[src/rtl/z80_bus_pkg.sv]
// -----------------------------------------------------------------------------
// z80_bus_pkg
//
// Shared definitions for the Z80 bus responder:
//   - bus_state_t   : bus-cycle FSM states (IDLE .. INTA)
//   - PORT_GPIO_OUT : IO port holding the GPIO output register (read/write)
//   - PORT_GPIO_IN  : IO port returning the GPIO input pins (read only)
//   - UNMAPPED_DATA : value returned for unmapped memory and unknown IO ports
//   - in_ram()      : address decode helper for the RAM window at 0x0000
// -----------------------------------------------------------------------------
package z80_bus_pkg;

    typedef enum logic [2:0] {
        IDLE   = 3'd0,
        MEM_RD = 3'd1,
        MEM_WR = 3'd2,
        IO_RD  = 3'd3,
        IO_WR  = 3'd4,
        INTA   = 3'd5
    } bus_state_t;

    localparam logic [7:0] PORT_GPIO_OUT = 8'h00;
    localparam logic [7:0] PORT_GPIO_IN  = 8'h01;
    localparam logic [7:0] UNMAPPED_DATA = 8'hFF;

    // RAM occupies 0x0000 .. 2^aw-1; everything above it is unmapped.
    function automatic logic in_ram(input logic [15:0] a, input int aw);
        return (a >> aw) == 16'h0000;
    endfunction

endpackage

[src/rtl/z80_resp_ram.sv]
// -----------------------------------------------------------------------------
// z80_resp_ram
//
// Single-port synchronous RAM, 2^AW x 8, one access per clock. A write takes
// priority; otherwise an enabled read updates the registered read data, which
// holds its value between reads.
//
// Ports:
//   clk    in   clock
//   en     in   read enable
//   we     in   write enable
//   addr   in   AW   byte address
//   wdata  in   8    write data
//   rdata  out  8    registered read data
// -----------------------------------------------------------------------------
module z80_resp_ram #(
    parameter int AW = 8
) (
    input  logic          clk,
    input  logic          en,
    input  logic          we,
    input  logic [AW-1:0] addr,
    input  logic [7:0]    wdata,
    output logic [7:0]    rdata
);

    logic [7:0] mem [2**AW];

    // NOTE: the array has no reset so it maps onto block RAM; contents are
    // only defined once written.
    always_ff @(posedge clk) begin
        if (we) begin
            mem[addr] <= wdata;
        end else if (en) begin
            rdata <= mem[addr];
        end
    end

endmodule

[src/rtl/z80_bus_responder.sv]
// -----------------------------------------------------------------------------
// z80_bus_responder
//
// Far-side device on the Z80 external bus. Decodes bus cycles from the
// registered control strobes and serves:
//   - memory reads/writes to an internal 2^MEM_AW byte RAM at 0x0000
//     (addresses above it read 0xFF, writes there are dropped),
//   - IO port 0x00 (gpio_out, read/write) and 0x01 (gpio_in, read only),
//     other ports read 0xFF,
//   - interrupt acknowledge: drives IRQ_VECTOR and clears the pending request.
//
// Optional feature (macro Z80_BUS_RESPONDER_WAIT_EN): drive wait_n low for
// WAIT_CYCLES clocks from every memory/IO/INTA cycle start. Without the macro
// wait_n is tied high and WAIT_CYCLES is only range-checked.
//
// Parameters:
//   MEM_AW       RAM address width (RAM size 2^MEM_AW bytes)
//   WAIT_CYCLES  wait states per cycle, 1..15
//   IRQ_VECTOR   byte driven during interrupt acknowledge
//
// Ports:
//   wb_clk_i       in   1   clock shared with the Z80 core
//   wb_rst_i       in   1   asynchronous active-high reset
//   addr           in   16  Z80 address bus
//   m1_n .. rfsh_n in   1   Z80 control strobes, active low
//   data_from_cpu  in   8   Z80 data bus output
//   data_to_cpu    out  8   read / vector data towards the Z80
//   data_oe        out  1   data_to_cpu owns the bus
//   wait_n         out  1   Z80 WAIT, active low
//   int_n          out  1   Z80 INT, active low
//   irq_i          in   1   one-clock interrupt request pulse
//   gpio_in        in   8   value read on port 0x01
//   gpio_out       out  8   register written on port 0x00
// -----------------------------------------------------------------------------
module z80_bus_responder
    import z80_bus_pkg::*;
#(
    parameter int         MEM_AW      = 8,
    parameter int         WAIT_CYCLES = 2,
    parameter logic [7:0] IRQ_VECTOR  = 8'hFF
) (
    input  logic        wb_clk_i,
    input  logic        wb_rst_i,
    input  logic [15:0] addr,
    input  logic        m1_n,
    input  logic        mreq_n,
    input  logic        iorq_n,
    input  logic        rd_n,
    input  logic        wr_n,
    input  logic        rfsh_n,
    input  logic [7:0]  data_from_cpu,
    output logic [7:0]  data_to_cpu,
    output logic        data_oe,
    output logic        wait_n,
    output logic        int_n,
    input  logic        irq_i,
    input  logic [7:0]  gpio_in,
    output logic [7:0]  gpio_out
);

    if (WAIT_CYCLES < 1 || WAIT_CYCLES > 15) begin : g_wait_range_check
        $error("z80_bus_responder: WAIT_CYCLES must be in 1..15");
    end

    // -------------------------------------------------------------------------
    // Pin sampling. The *_q copies are the strobes as sampled this clock, the
    // *_qq copies the previous sample, used for falling-edge detection.
    // -------------------------------------------------------------------------
    logic        m1_q, mreq_q, iorq_q, rd_q, wr_q, rfsh_q;
    logic        mreq_qq, iorq_qq, rd_qq, wr_qq;
    logic [15:0] addr_q;
    logic [7:0]  data_q;

    // NOTE: every register here uses <= so all flops update from the values
    // present before the edge, whatever the statement order.
    always_ff @(posedge wb_clk_i or posedge wb_rst_i) begin
        if (wb_rst_i) begin
            m1_q    <= 1'b1;
            mreq_q  <= 1'b1;
            iorq_q  <= 1'b1;
            rd_q    <= 1'b1;
            wr_q    <= 1'b1;
            rfsh_q  <= 1'b1;
            mreq_qq <= 1'b1;
            iorq_qq <= 1'b1;
            rd_qq   <= 1'b1;
            wr_qq   <= 1'b1;
            addr_q  <= 16'h0000;
            data_q  <= 8'h00;
        end else begin
            m1_q    <= m1_n;
            mreq_q  <= mreq_n;
            iorq_q  <= iorq_n;
            rd_q    <= rd_n;
            wr_q    <= wr_n;
            rfsh_q  <= rfsh_n;
            mreq_qq <= mreq_q;
            iorq_qq <= iorq_q;
            rd_qq   <= rd_q;
            wr_qq   <= wr_q;
            addr_q  <= addr;
            data_q  <= data_from_cpu;
        end
    end

    // -------------------------------------------------------------------------
    // Cycle-start decode
    // -------------------------------------------------------------------------
    bus_state_t state;
    bus_state_t start_kind;
    logic       strobe_fell;
    logic       start;

    // A write cycle drops mreq_n before wr_n, so any strobe edge may be the one
    // that completes a qualifying combination.
    assign strobe_fell = (mreq_qq & ~mreq_q) | (iorq_qq & ~iorq_q) |
                         (rd_qq & ~rd_q)     | (wr_qq & ~wr_q);

    // NOTE: start_kind gets a default first so no path through the block
    // leaves it unassigned and infers a latch.
    always_comb begin
        start_kind = IDLE;
        if (!mreq_q && !rd_q && rfsh_q) begin
            start_kind = MEM_RD;
        end else if (!mreq_q && !wr_q && rfsh_q) begin
            start_kind = MEM_WR;
        end else if (!iorq_q && !m1_q) begin
            start_kind = INTA;
        end else if (!iorq_q && !rd_q) begin
            start_kind = IO_RD;
        end else if (!iorq_q && !wr_q) begin
            start_kind = IO_WR;
        end
    end

    // Refresh (mreq_n & rfsh_n low) decodes to IDLE and never starts a cycle.
    assign start = (state == IDLE) && strobe_fell && (start_kind != IDLE);

    // -------------------------------------------------------------------------
    // Cycle context and RAM port
    // -------------------------------------------------------------------------
    logic [15:0] cyc_addr;    // address captured at cycle start
    logic [7:0]  cyc_data;    // last data seen while wr_n was low
    logic        wr_done;     // the single write of this cycle has happened
    logic        load_q;      // cycle started last clock: load data_to_cpu
    logic        pending;
    logic        wr_fire;
    logic        ram_we;
    logic        ram_en;
    logic [MEM_AW-1:0] ram_addr;
    logic [7:0]  ram_rdata;
    logic [7:0]  io_read_data;

    // Fires once, on the first clock wr_n is sampled high inside a write cycle.
    assign wr_fire  = ((state == MEM_WR) || (state == IO_WR)) && wr_q && !wr_done;
    assign ram_we   = wr_fire && (state == MEM_WR) && in_ram(cyc_addr, MEM_AW);
    assign ram_en   = start && (start_kind == MEM_RD);
    assign ram_addr = ram_we ? cyc_addr[MEM_AW-1:0] : addr_q[MEM_AW-1:0];

    z80_resp_ram #(
        .AW(MEM_AW)
    ) u_ram (
        .clk   (wb_clk_i),
        .en    (ram_en),
        .we    (ram_we),
        .addr  (ram_addr),
        .wdata (cyc_data),
        .rdata (ram_rdata)
    );

    always_comb begin
        io_read_data = UNMAPPED_DATA;
        if (cyc_addr[7:0] == PORT_GPIO_OUT) begin
            io_read_data = gpio_out;
        end else if (cyc_addr[7:0] == PORT_GPIO_IN) begin
            io_read_data = gpio_in;
        end
    end

    // -------------------------------------------------------------------------
    // Bus-cycle FSM with its registered outputs
    // -------------------------------------------------------------------------
    always_ff @(posedge wb_clk_i or posedge wb_rst_i) begin
        if (wb_rst_i) begin
            state       <= IDLE;
            cyc_addr    <= 16'h0000;
            cyc_data    <= 8'h00;
            wr_done     <= 1'b0;
            load_q      <= 1'b0;
            pending     <= 1'b0;
            data_to_cpu <= 8'h00;
            gpio_out    <= 8'h00;
        end else begin
            load_q <= start;

            if (!wr_q) begin
                cyc_data <= data_q;
            end

            // A request arriving with the INTA start wins over the clear.
            if (irq_i) begin
                pending <= 1'b1;
            end else if (start && (start_kind == INTA)) begin
                pending <= 1'b0;
            end

            // The RAM read issued at cycle start lands one clock later, so all
            // read data is loaded then and held until the next cycle start.
            if (load_q) begin
                case (state)
                    MEM_RD:  data_to_cpu <= in_ram(cyc_addr, MEM_AW) ? ram_rdata
                                                                     : UNMAPPED_DATA;
                    IO_RD:   data_to_cpu <= io_read_data;
                    INTA:    data_to_cpu <= IRQ_VECTOR;
                    default: data_to_cpu <= data_to_cpu;
                endcase
            end

            if (wr_fire) begin
                wr_done <= 1'b1;
                if ((state == IO_WR) && (cyc_addr[7:0] == PORT_GPIO_OUT)) begin
                    gpio_out <= cyc_data;
                end
            end

            case (state)
                IDLE: begin
                    if (start) begin
                        state    <= start_kind;
                        cyc_addr <= addr_q;
                        wr_done  <= 1'b0;
                    end
                end
                MEM_RD, MEM_WR: begin
                    if (mreq_q) begin
                        state <= IDLE;
                    end
                end
                IO_RD, IO_WR, INTA: begin
                    if (iorq_q) begin
                        state <= IDLE;
                    end
                end
                default: state <= IDLE;
            endcase
        end
    end

    // Follows the live strobe so the bus is released in the same clock.
    assign data_oe = (((state == MEM_RD) || (state == IO_RD)) && !rd_n) ||
                     ((state == INTA) && !iorq_n);

    assign int_n = ~pending;

    // -------------------------------------------------------------------------
    // Wait-state generator
    // -------------------------------------------------------------------------
`ifdef Z80_BUS_RESPONDER_WAIT_EN
    logic [3:0] wait_cnt;

    always_ff @(posedge wb_clk_i or posedge wb_rst_i) begin
        if (wb_rst_i) begin
            wait_cnt <= 4'd0;
        end else if (start) begin
            wait_cnt <= 4'(WAIT_CYCLES);
        end else if (wait_cnt != 4'd0) begin
            wait_cnt <= wait_cnt - 4'd1;
        end
    end

    assign wait_n = (wait_cnt == 4'd0);
`else
    assign wait_n = 1'b1;
`endif

endmodule

[config.mk]
export PLATFORM = asap7
export DESIGN_NAME = z80_bus_responder
export DESIGN_NICKNAME = d
export VERILOG_FILES = /design/src/rtl/z80_bus_pkg.sv /design/src/rtl/z80_resp_ram.sv /design/src/rtl/z80_bus_responder.sv
export SDC_FILE = /design/constraint.sdc
export NUM_CORES = 2
export LEC_CHECK = 0
export BUFFER_PORTS_ARGS = -buffer_cell BUFx3_ASAP7_75t_R
export CAP_MARGIN = 20
export CORE_UTILIZATION = 50
export CORNER = WC
export CTS_CLUSTER_SIZE = 25
export DETAILED_ROUTE_END_ITERATION = 8
export PLACE_DENSITY = 0.74
export REMOVE_ABC_BUFFERS = 1
export SYNTH_ARGS = -nofsm -noshare
export SYNTH_HDL_FRONTEND = slang
export SYNTH_SLANG_ARGS = --single-unit
[constraint.sdc]
# times in ps, capacitances in fF
create_clock -name wb_clk_i -period 1094 [get_ports wb_clk_i]
set_input_delay 109.4 -clock wb_clk_i [delete_from_list [all_inputs] [get_ports wb_clk_i]]
set_output_delay 109.4 -clock wb_clk_i [all_outputs]
set_load 0.5 [all_outputs]
[asap7_excerpts/config.mk]
# Excerpt of asap7/config.mk
# The design's config.mk overrides what is set with ?=.
export DONT_USE_CELLS          = *x1p*_ASAP7* *xp*_ASAP7*
export DONT_USE_CELLS          += SDF* ICG*
export IO_PLACER_H             ?= M4
export IO_PLACER_V             ?= M5
export PLACE_DENSITY ?= 0.60
export MIN_ROUTING_LAYER       ?= M2
export MIN_CLK_ROUTING_LAYER   ?= M4
export MAX_ROUTING_LAYER       ?= M7
[asap7_excerpts/tech.lef]
# Excerpt of asap7/lef/asap7_tech_1x_201209.lef
LAYER M2
  TYPE ROUTING ;
  DIRECTION HORIZONTAL ;
  WIDTH 0.018 ;
  PITCH 0.045 0.036 ;
END M2
LAYER M3
  TYPE ROUTING ;
  DIRECTION VERTICAL ;
  PITCH 0.036 ;
  WIDTH 0.018 ;
END M3
LAYER M4
  TYPE ROUTING ;
  DIRECTION HORIZONTAL ;
  PITCH 0.048 ;
  WIDTH 0.024 ;
END M4
LAYER M5
  TYPE ROUTING ;
  DIRECTION VERTICAL ;
  PITCH 0.048 ;
  WIDTH 0.024 ;
END M5
LAYER M6
  TYPE ROUTING ;
  DIRECTION HORIZONTAL ;
  PITCH 0.064 ;
  WIDTH 0.032 ;
END M6
LAYER M7
  TYPE ROUTING ;
  DIRECTION VERTICAL ;
  PITCH 0.064 ;
  WIDTH 0.032 ;
  TYPE ROUTING ;
  DIRECTION VERTICAL ;
END M7
# Excerpt of asap7/lef/asap7sc7p5t_28_R_1x_220121a.lef
SITE asap7sc7p5t
  CLASS CORE ;
  SIZE 0.054 BY 0.270 ;
END asap7sc7p5t
[asap7_excerpts/setRC.tcl]
# Excerpt of asap7/setRC.tcl
# kohm/um and fF/um, for estimates until the routed wires are extracted.
set_layer_rc -layer M2 -resistance 4.62311E-02 -capacitance 1.84542E-01
set_layer_rc -layer M3 -resistance 3.63251E-02 -capacitance 1.53955E-01
set_layer_rc -layer M4 -resistance 2.03083E-02 -capacitance 1.89434E-01
set_layer_rc -layer M5 -resistance 1.93005E-02 -capacitance 1.71593E-01
set_layer_rc -layer M6 -resistance 1.18619E-02 -capacitance 1.76146E-01
set_layer_rc -layer M7 -resistance 1.25311E-02 -capacitance 1.47030E-01
set_wire_rc -signal -resistance 3.23151E-02 -capacitance 1.73323E-01
set_wire_rc -clock -resistance 5.13971E-02 -capacitance 1.44549E-01
[asap7_excerpts/cells.lib]
/* An excerpt, not the whole library; the values are those that the flow read. Cells: for some kinds
   of gate, the type with the most total area after synthesis. Some cells of the worst setup path
   after synthesis are included. Delay tables are given for some arcs of that path, cut to the rows
   and columns near its slews and loads. Of an arc's conditions, only those that set its delay on
   the path are kept. All files have the units and conditions of the first. Everything else is left
   out. */
/* asap7/lib/NLDM/asap7sc7p5t_AO_RVT_SS_nldm_211120.lib.gz */
library (asap7sc7p5t_AO_RVT_SS_nldm_211120) {
  delay_model : table_lookup;
  capacitive_load_unit (1,ff);
  leakage_power_unit : "1pW";
  time_unit : "1ps";
  voltage_unit : "1V";
  input_threshold_pct_fall : 50;
  input_threshold_pct_rise : 50;
  nom_temperature : 100;
  nom_voltage : 0.63;
  output_threshold_pct_fall : 50;
  output_threshold_pct_rise : 50;
  slew_lower_threshold_pct_fall : 10;
  slew_lower_threshold_pct_rise : 10;
  slew_upper_threshold_pct_fall : 90;
  slew_upper_threshold_pct_rise : 90;
  operating_conditions (PVT_0P63V_100C) {
    process : 1;
    temperature : 100;
    voltage : 0.63;
  }
  cell (AO21x1_ASAP7_75t_R) {
    area : 0.08748;
    leakage_power () {
      value : 1595.57;
    }
    pin (Y) {
      direction : output;
      function : "(A1 * A2) + (B)";
    }
    pin (A1) {
      direction : input;
      capacitance : 0.514506;
    }
    pin (A2) {
      direction : input;
      capacitance : 0.528252;
    }
    pin (B) {
      direction : input;
      capacitance : 0.529141;
    }
  }
}
/* asap7/lib/NLDM/asap7sc7p5t_INVBUF_RVT_SS_nldm_220122.lib.gz */
library (asap7sc7p5t_INVBUF_RVT_SS_nldm_211120) {
  lu_table_template (delay_template_7x7_x1) {
    variable_1 : input_net_transition;
    variable_2 : total_output_net_capacitance;
  }
  cell (BUFx2_ASAP7_75t_R) {
    area : 0.0729;
    leakage_power () {
      value : 1885.9;
    }
    pin (Y) {
      direction : output;
      function : "A";
    }
    pin (A) {
      direction : input;
      capacitance : 0.5065;
    }
  }
  cell (BUFx4f_ASAP7_75t_R) {
    area : 0.11664;
    pin (Y) {
      direction : output;
      function : "A";
      timing () {
        related_pin : "A";
        timing_sense : positive_unate;
        timing_type : combinational;
        cell_fall (delay_template_7x7_x1) {
          index_1 ("20, 40, 80");
          index_2 ("5.76, 11.52, 23.04");
          values ( \
            "36.0107, 43.8242, 58.2815", \
            "42.9951, 50.8029, 65.0973", \
            "53.7715, 61.8424, 76.4233" \
          );
        }
      }
    }
    pin (A) {
      direction : input;
      capacitance : 0.948612;
    }
  }
  cell (INVx2_ASAP7_75t_R) {
    area : 0.05832;
    pin (Y) {
      direction : output;
      function : "!A";
      timing () {
        related_pin : "A";
        timing_sense : negative_unate;
        timing_type : combinational;
        cell_rise (delay_template_7x7_x1) {
          index_1 ("20, 40");
          index_2 ("1.44, 2.88");
          values ( \
            "14.43, 19.3887", \
            "19.1038, 26.0429" \
          );
        }
      }
    }
    pin (A) {
      direction : input;
      capacitance : 1.10936;
    }
  }
}
/* asap7/lib/NLDM/asap7sc7p5t_OA_RVT_SS_nldm_211120.lib.gz */
library (asap7sc7p5t_OA_RVT_SS_nldm_211120) {
  lu_table_template (delay_template_7x7_x1) {
    variable_1 : input_net_transition;
    variable_2 : total_output_net_capacitance;
  }
  cell (OA21x2_ASAP7_75t_R) {
    area : 0.10206;
    leakage_power () {
      value : 2495.68;
    }
    pin (Y) {
      direction : output;
      function : "(A1 * B) + (A2 * B)";
      timing () {
        related_pin : "B";
        timing_sense : positive_unate;
        timing_type : combinational;
        when : "(A1 * !A2)";
        cell_rise (delay_template_7x7_x1) {
          index_1 ("10, 20, 40, 80");
          index_2 ("1.44, 2.88");
          values ( \
            "32.7354, 38.5181", \
            "35.238, 41.0318", \
            "40.1875, 45.9779", \
            "48.4416, 54.4008" \
          );
        }
      }
    }
    pin (A1) {
      direction : input;
      capacitance : 0.513005;
    }
    pin (A2) {
      direction : input;
      capacitance : 0.542924;
    }
    pin (B) {
      direction : input;
      capacitance : 0.531608;
    }
  }
}
/* asap7/lib/NLDM/asap7sc7p5t_SEQ_RVT_SS_nldm_220123.lib */
library (asap7sc7p5t_SEQ_RVT_SS_nldm_220123) {
  lu_table_template (delay_template_7x7) {
    variable_1 : input_net_transition;
    variable_2 : total_output_net_capacitance;
  }
  cell (DFFASRHQNx1_ASAP7_75t_R) {
    area : 0.37908;
    pin (QN) {
      direction : output;
      function : "IQN";
      timing () {
        related_pin : "CLK";
        timing_sense : non_unate;
        timing_type : rising_edge;
        cell_fall (delay_template_7x7) {
          index_1 ("5, 10, 20");
          index_2 ("0.72, 1.44, 2.88");
          values ( \
            "80.3453, 89.6984, 103.894", \
            "82.1774, 91.5516, 105.75", \
            "85.879, 95.2297, 109.433" \
          );
        }
      }
    }
    pin (CLK) {
      direction : input;
      capacitance : 0.433982;
    }
    pin (D) {
      direction : input;
      capacitance : 0.527811;
    }
    pin (RESETN) {
      direction : input;
      capacitance : 0.704025;
    }
    pin (SETN) {
      direction : input;
      capacitance : 1.02641;
    }
    ff (IQN,IQNN) {
      clear : "!SETN";
      clocked_on : "CLK";
      next_state : "!D";
      preset : "!RESETN";
    }
  }
  cell (DFFHQNx1_ASAP7_75t_R) {
    area : 0.2916;
    leakage_power () {
      value : 3148.24;
    }
    pin (QN) {
      direction : output;
      function : "IQN";
    }
    pin (CLK) {
      direction : input;
      capacitance : 0.446638;
    }
    pin (D) {
      direction : input;
      capacitance : 0.524726;
    }
    ff (IQN,IQNN) {
      clocked_on : "CLK";
      next_state : "!D";
    }
  }
}
/* asap7/lib/NLDM/asap7sc7p5t_SIMPLE_RVT_SS_nldm_211120.lib.gz */
library (asap7sc7p5t_SIMPLE_RVT_SS_nldm_211120) {
  lu_table_template (delay_template_7x7_x1) {
    variable_1 : input_net_transition;
    variable_2 : total_output_net_capacitance;
  }
  cell (NAND2x1_ASAP7_75t_R) {
    area : 0.08748;
    leakage_power () {
      value : 1019.9;
    }
    pin (Y) {
      direction : output;
      function : "(!A) + (!B)";
      timing () {
        related_pin : "B";
        timing_sense : negative_unate;
        timing_type : combinational;
        cell_rise (delay_template_7x7_x1) {
          index_1 ("20, 40, 80");
          index_2 ("0.72, 1.44");
          values ( \
            "17.548, 22.3197", \
            "23.1055, 29.3877", \
            "30.7731, 39.3122" \
          );
        }
      }
    }
    pin (A) {
      direction : input;
      capacitance : 0.924899;
    }
    pin (B) {
      direction : input;
      capacitance : 0.924444;
    }
  }
}
* Yosys cells after proc, flatten, opt, wreduce, memory -nomap -nowiden
Memories as Yosys holds them, arrays and structs flattened. A register that Yosys moved wholly into a read port is not among the register bits. Cells that the tools add are included.
Cells by class: eq/ne operators 11, muxes and demuxes 21, bitwise gates (word level) 13, reductions and logical operators 42
Operators with widths (count):
- 8-bit 2-to-1 mux | 4
- 3-bit 2-to-1 mux | 8
- 8-bit case mux with 3 select lines | 1
- 1-bit logical AND | 18
- 16-bit zero test | 1
- 3-bit equality test (second input constant) | 3
- 3-bit case mux with 3 select lines | 1
- 8-bit by 1-bit equality test with 1-bit output (second input constant) | 1
- 1-bit zero test | 8
- 8-bit zero test | 1
- 2-bit AND reduction | 4
- 1-bit 2-to-1 mux | 7
- 3-bit by 1-bit equality test with 1-bit output (second input constant) | 2
- 3-bit by 2-bit equality test with 1-bit output (second input constant) | 2
- 2-bit != test (second input constant) | 3
- 1-bit NOT | 6
- 3-bit nonzero test | 2
- 1-bit AND | 4
- 3-bit zero test | 1
- 1-bit logical OR | 3
- 1-bit bitwise OR | 3
- 3-bit AND reduction | 1
- 3-bit OR reduction | 1
- 2-bit nonzero test | 1
- 2-bit OR reduction | 1
Word-level totals: register bits 80, bits in writable memories 2048, input bits 41, output and inout port bits 19, word-level logic and storage cells 108, memories kept 1
Memories:
- u_ram.mem | depth 256, bits a word 8, read ports 1, clocked after Yosys merged registers in 1, wr ports 1, RTL line z80_resp_ram.sv:27 | logic [7:0] mem [2**AW];

* Logic depth before layout (Yosys ltp)
depth after elaboration 12, gate-level depth with buffers 16, gate-level depth less buffers 10

* Hierarchy
Synthesis repeated with hierarchy kept, for this count alone.
Second synthesis, totals: cells, all modules 11540, area total of the unflattened synthesis 1440.242 µm²
By module, submodules not included:
- z80_resp_ram | instances 1, cells an instance 11222, area an instance 1388.235 µm², sequential area each 599.530 µm²
- z80_bus_responder | instances 1, cells an instance 318, area an instance 52.007 µm², sequential area each 30.326 µm²

* Worst setup path after synthesis
OpenSTA, ideal clock, no wires.
path kind register to register, start point register state[1], end point memory u_ram.mem[215][5], setup time 28.3 ps, arrival 694.2 ps, data required time 1065.7 ps, setup slack 371.5 ps, cell stages (with the launch flop) 15, buffers on the path 5, clock period less this slack 722.5 ps, cell sequence DFFASRHQNx1 -> BUFx4f -> INVx2 -> AND5x2 -> NAND2x1 -> BUFx3 -> BUFx3 -> OR3x1 -> NAND2x2 -> AND2x2 -> BUFx2 -> NAND2x1 -> BUFx3 -> NAND2x1 -> OA21x2
Between the ends: word-level cells in the longest chain between the ends 8, elaborated cells between the ends (all ways) 10, those cells by class eq/ne (2); mux (3); reduce/logical (5)
RTL lines:
- from (decl) | RTL line z80_bus_responder.sv:109 | bus_state_t state;
- from (signal assigned) | RTL line z80_bus_responder.sv:229 | state <= start_kind;
- 3-bit by 2-bit equality test with 1-bit output or 3-bit equality test (tied branches) | RTL line z80_bus_responder.sv:155, z80_bus_responder.sv:156
- 1-bit logical OR | RTL line z80_bus_responder.sv:155 | assign wr_fire = ((state == MEM_WR) || (state == IO_WR)) && wr_q && !wr_done;
- 1-bit logical AND (2 in a row) | RTL line z80_bus_responder.sv:155
- 1-bit logical AND (*) (2 in a row) | RTL line z80_bus_responder.sv:156 | assign ram_we = wr_fire && (state == MEM_WR) && in_ram(cyc_addr, MEM_AW);
- 1-bit 2-to-1 mux | RTL line z80_resp_ram.sv:32 | if (we) begin
- 1-bit 2-to-1 mux (not written as such) | RTL line z80_resp_ram.sv:33 | mem[addr] <= wdata;
- to (decl) | RTL line z80_resp_ram.sv:27
Every way passes the cells marked *; elsewhere a longest branch is shown, timed or not.

* Final worst setup path
start point register cyc_addr[12], end point register u_ram.rdata[3], read port of u_ram.mem
Between the ends: word-level cells in the longest chain between the ends 4, elaborated cells between the ends (all ways) 5, those cells by class mux (1); bitwise (1); reduce/logical (3)
RTL lines:
- from (decl) | RTL line z80_bus_responder.sv:142 | logic [15:0] cyc_addr;
- from (signal assigned) | RTL line z80_bus_responder.sv:230 | cyc_addr <= addr_q;
- 16-bit zero test (*) | RTL line z80_bus_pkg.sv:28 | return (a >> aw) == 16'h0000;
- 1-bit logical AND (*) | RTL line z80_bus_responder.sv:156
- 1-bit NOT (no source line)
- 2-bit AND reduction (no source line)
- to (decl) | RTL line z80_resp_ram.sv:24 | output logic [7:0] rdata
Marked as above. A chain may end at the register's enable or synchronous reset.

* Use of the excerpt's cells after synthesis
Cells by type:
- DFFHQNx1 | count 2056, total area 599.530 µm²
- OA21x2 | count 2068, total area 211.060 µm²
- NAND2x1 | count 2105, total area 184.145 µm²
- BUFx2 | count 905, total area 65.974 µm²
- AO21x1 | count 730, total area 63.860 µm²
- DFFASRHQNx1 | count 80, total area 30.326 µm²
- BUFx4f | count 6, total area 0.700 µm²
- INVx2 | count 3, total area 0.175 µm²
- types not in the excerpt (42) | count 2905, total area 309.460 µm²
- total | count 10858, total area 1465.232 µm²

* Cell delays on the worst setup path before layout
OpenSTA, ideal clock, no wires.
Launch: path kind register to register, clock arrival at the launching flip-flop 0.0 ps
Arc by arc:
- DFFASRHQNx1 | pins CLK to QN, edges rise to fall, input transition 0.0 ps, fanout 2, load 1.38 fF, cell delay 87.1 ps
- BUFx4f | pins A to Y, edges fall to fall, input transition 44.1 ps, fanout 10, load 7.06 fF, cell delay 45.9 ps
- INVx2 | pins A to Y, edges fall to rise, input transition 25.4 ps, fanout 3, load 1.90 fF, cell delay 17.4 ps
- AND5x2 | pins E to Y, edges rise to rise, input transition 20.3 ps, fanout 3, load 2.04 fF, cell delay 64.0 ps
- NAND2x1 | pins B to Y, edges rise to fall, input transition 30.8 ps, fanout 2, load 1.12 fF, cell delay 18.2 ps
- BUFx3 | pins A to Y, edges fall to fall, input transition 20.1 ps, fanout 10, load 5.93 fF, cell delay 39.5 ps
- BUFx3 | pins A to Y, edges fall to fall, input transition 27.0 ps, fanout 10, load 6.53 fF, cell delay 42.9 ps
- OR3x1 | pins C to Y, edges fall to fall, input transition 29.0 ps, fanout 4, load 2.91 fF, cell delay 62.6 ps
- NAND2x2 | pins A to Y, edges fall to rise, input transition 40.9 ps, fanout 8, load 5.75 fF, cell delay 42.3 ps
- AND2x2 | pins B to Y, edges rise to rise, input transition 55.1 ps, fanout 8, load 6.61 fF, cell delay 61.2 ps
- BUFx2 | pins A to Y, edges rise to rise, input transition 55.0 ps, fanout 10, load 7.66 fF, cell delay 61.7 ps
- NAND2x1 | pins B to Y, edges rise to fall, input transition 60.1 ps, fanout 6, load 5.21 fF, cell delay 47.3 ps
- BUFx3 | pins A to Y, edges fall to fall, input transition 60.5 ps, fanout 10, load 6.19 fF, cell delay 52.5 ps
- NAND2x1 | pins B to Y, edges fall to rise, input transition 29.1 ps, fanout 1, load 0.53 fF, cell delay 18.7 ps
- OA21x2 | pins B to Y, edges rise to rise, input transition 25.3 ps, fanout 1, load 0.52 fF, cell delay 32.9 ps
End of the path: arrival 694.2 ps, data required time 1065.7 ps, setup slack 371.5 ps

==> impl_metrics.json <==
{
  "gp_congestion": 0.613,
  "slew_headroom_pct": -1.23,
  "pwr-share-seq_pct": 48.3,
  "ys_ff_latch": 2136,
  "grt_usage_pct": 14.6,
  "syn_avg_cell_area_sq_um": 0.135,
  "worstPathRequired_ps": 1232,
  "fin_ws_ps": 83.0,
  "avgViaCountPerCell": 9.53,
  "synthDistinctLibCells": 50,
  "final.setup_skew_ps": 24.8,
  "synthCells": 10858,
  "grt_pass1_vias": 89294,
  "cpPeakStageDelay_ps": 103,
  "reg2regPathDepth": 14,
  "setup-tns-final_ps": 0,
  "drcViolationCount": 0,
  "hold_depth": 4,
  "critical_path_buf_inv_count": 4,
  "initial_core_util_pct": 50.2,
  "cts_buffers": 114,
  "htree_levels": 3,
  "hold_viol": 0,
  "fin_nets": 10410,
  "finalCritPeriodShare_pct": 92.4,
  "post-route-min-period_ps": 1011,
  "min_to": "addr_q[14]",
  "ir_drop_mv": 1.87,
  "chipHeight_microns": 56.1,
  "cts_buffer_depth": 3,
  "leakagePower_nw": 20500,
  "path_class": "reg -> reg",
  "endpoint_kind": "register",
  "vias": 105400,
  "cts_setup_buffers": 0,
  "min-delay-start": "addr[14]",
  "clock_sinks": 2136,
  "hold_class": "in -> reg",
  "rsz0062_at_grt": "no",
  "clk_pin_slew_worst_paths_ps": 24,
  "place_ws_ps": 128,
  "critPathTopFamily": "simple AND/OR/NAND/NOR gates",
  "worstReg2RegEnd": "u_ram.rdata[3]",
  "diodes": 0,
  "cp_slowest_cell": "DFFASRHQNx1",
  "maxSlewViolCount": 15,
  "power.clock.fraction_pct": 42.6,
  "critPathArrivalTime_ps": 1149,
  "swShare_pct": 23.3,
  "tightest_slew_ps": 324,
  "path_max_fanout": 36,
  "route.antenna.remaining_nets": 0,
  "insertion_delay_ps": 158,
  "die_w_microns": 56.1,
  "ctsResizeCount": 0,
  "reg2reg_setup_slack_ps": 83,
  "fill_cells": 13366,
  "outcome": "complete, but fails checks",
  "reg2reg_from": "cyc_addr[12]",
  "drive_above_1_share_pct": 34.5,
  "drtIter0Drc": 2836,
  "p_comb_share_pct": 9.1,
  "p_int_mw": 2.95,
  "cts_root_buf": "BUFx16f",
  "drt_first_pass_iters": 5,
  "core_area_sq_um": 2920,
  "p_per_area_nw_per_um2": 2570,
  "max_freq_ghz": 0.989,
  "syn_to_final_growth_pct": 2.67,
  "grt_pass1_wl_microns": 57100,
  "switchingPower_mw": 0.899,
  "drv_cap": 0,
  "final_cell_mix": "NAND2x1 (2105), OA21x2 (2068), DFFHQNx1 (2056)",
  "violations": "max-slew violations",
  "syn-cell-area_sq_um": 1470,
  "cts_tree": "done",
  "synth_warnings": 1,
  "ys_seq_area_share_pct": 43.0,
  "routed_wl_microns": 40200,
  "startpoint_type": "register",
  "port_buffers": 58,
  "crit_chain": "AND4x1 > NAND2x1 > BUFx2 > OR2x2 > BUFx6f > BUFx6f > BUFx2 > AND2x2 > AO221x1 > AO33x2 > OR3x1 > AND5x1 > AND4x1 > AOI22x1",
  "fp-row-count": 200,
  "hpwl_microns": 25100,
  "grt_start_max_net_pins": 100,
  "ios": 60,
  "wl_per_cell_microns": 3.64,
  "setup_viol": 0,
  "grt_overflow": 0,
  "dieArea_sq_um": 3150,
  "final_common_cell": "NAND2x1"
}
worst max-delay path by stage:
stage	end	slack (ps)	start	cells after the start
floorplan	u_ram.rdata[7]	-3890	cyc_addr[0]	10
global placement	u_ram.rdata[0]	140	state[0]	12
detailed placement	u_ram.rdata[0]	128	state[0]	12
CTS	u_ram.rdata[3]	118	cyc_addr[12]	14
global route	u_ram.rdata[3]	81	cyc_addr[13]	14
finish	u_ram.rdata[3]	83	cyc_addr[12]	14
Yosys cell counts (all sizes together):
cell type / count / area (sq um)
AND2: 430 / 37.9
AND3: 641 / 56.1
AND4: 60 / 6.12
AND5: 24 / 2.97
AO21: 731 / 64.0
AO211: 6 / 1.40
AO22: 5 / 0.656
AO221: 170 / 24.8
AO222: 1 / 0.175
AO31: 11 / 2.57
AO32: 91 / 10.6
AO33: 43 / 6.27
AOI21: 289 / 33.7
AOI211: 81 / 14.2
AOI22: 16 / 2.33
AOI221: 9 / 1.84
BUF: 1107 / 85.2
DFFASRHQN: 80 / 30.3
DFFHQN: 2056 / 600
INV: 106 / 4.68
NAND2: 2118 / 186
NAND3: 4 / 0.642
NOR2: 22 / 1.98
OA21: 2068 / 211
OA211: 136 / 15.9
OA22: 62 / 9.04
OA221: 4 / 0.933
OA222: 6 / 1.05
OA31: 11 / 2.41
OA33: 100 / 14.6
OAI21: 60 / 7.00
OAI22: 15 / 2.19
OR2: 71 / 6.21
OR3: 153 / 13.4
OR4: 54 / 5.51
OR5: 14 / 1.63
TIEHI: 1 / 0.0437
XNOR2: 1 / 0.160
XOR2: 1 / 0.160
kinds of logic after synthesis:
family	count (synthesis)	synth area share, %
AOI/OAI and AO/OA	3915	29.1
buffers and inverters	1213	6.14
other	1	0.00299
and+or+nand+nor	3591	21.7
xor gates and xnor gates	2	0.0219
DFF	2136	43.0
final cells by class:
| cell class | instances | area [sq um] | area share, % |
|---|---|---|---|
| Tap cell | 602 | 17.6 | 1.17 |
| Multi-Input combinational cell | 7508 | 745 | 49.6 |
| Clock inverter | 22 | 3.60 | 0.239 |
| Tie cell | 81 | 3.54 | 0.236 |
| Inverter | 106 | 5.07 | 0.337 |
| Clock buffer | 187 | 61.5 | 4.08 |
| Timing Repair Buffer | 422 | 37.9 | 2.52 |
| Sequential cell | 2136 | 630 | 41.9 |
registers in the layout, indices dropped and copies added (netlist names), 3 cells and up:
signal	cells
state	3
data_to_cpu	8
addr_q	16
u_ram.mem	2048
cyc_addr	16
u_ram.rdata	8
gpio_out	8
data_q	8
cyc_data	8
repair_timing:
action,CTS,global route
setup endpoints to repair,0,0
hold buffers,94,0
endpoints found under the hold margin,65,0
routing by layer:
layer | routed length [microns] | GRT usage [%] | up-vias
M1 | - | - | 36788
M2 | 13100 | 33.4 | 58802
M3 | 19500 | 30.1 | 8904
M4 | 6130 | 4.54 | 865
M5 | 1380 | 3.22 | 35
M6 | 62 | 0.0988 | 6
M7 | 19 | 0.0593 | -
per-stage QoR:
step	util (%)	power (mW)	hold WS [ps]	area, sq um	instances
floorplan	-	2.16	73.8	1380	9831
global placement	49.1	2.26	76.4	1430	10761
detailed placement	49.1	2.26	77.2	1430	10761
CTS	51.5	3.85	2.38	1500	11064
global route	51.5	3.92	18.7	1500	11064
finish	51.5	3.87	28.7	1500	11064
power by group through the flow:
stage	logic [mW]	clock network, mW	registers [mW]
finish	0.353	1.65	1.87
global route	0.359	1.70	1.86
CTS	0.345	1.64	1.87
detailed placement	0.339	0	1.92
global placement	0.337	0	1.92
floorplan	0.235	0	1.93
worst reg2reg max path, delay by kind of cell (launching register included):
kind / cells / stage delay, ps
AO/OA/AOI/OAI: 3 / 103
buffers and inverters: 4 / 344
flip-flops: 1 / 103
AND/OR/NAND/NOR: 7 / 440
Note: power is estimated with default switching activity, not from simulation.
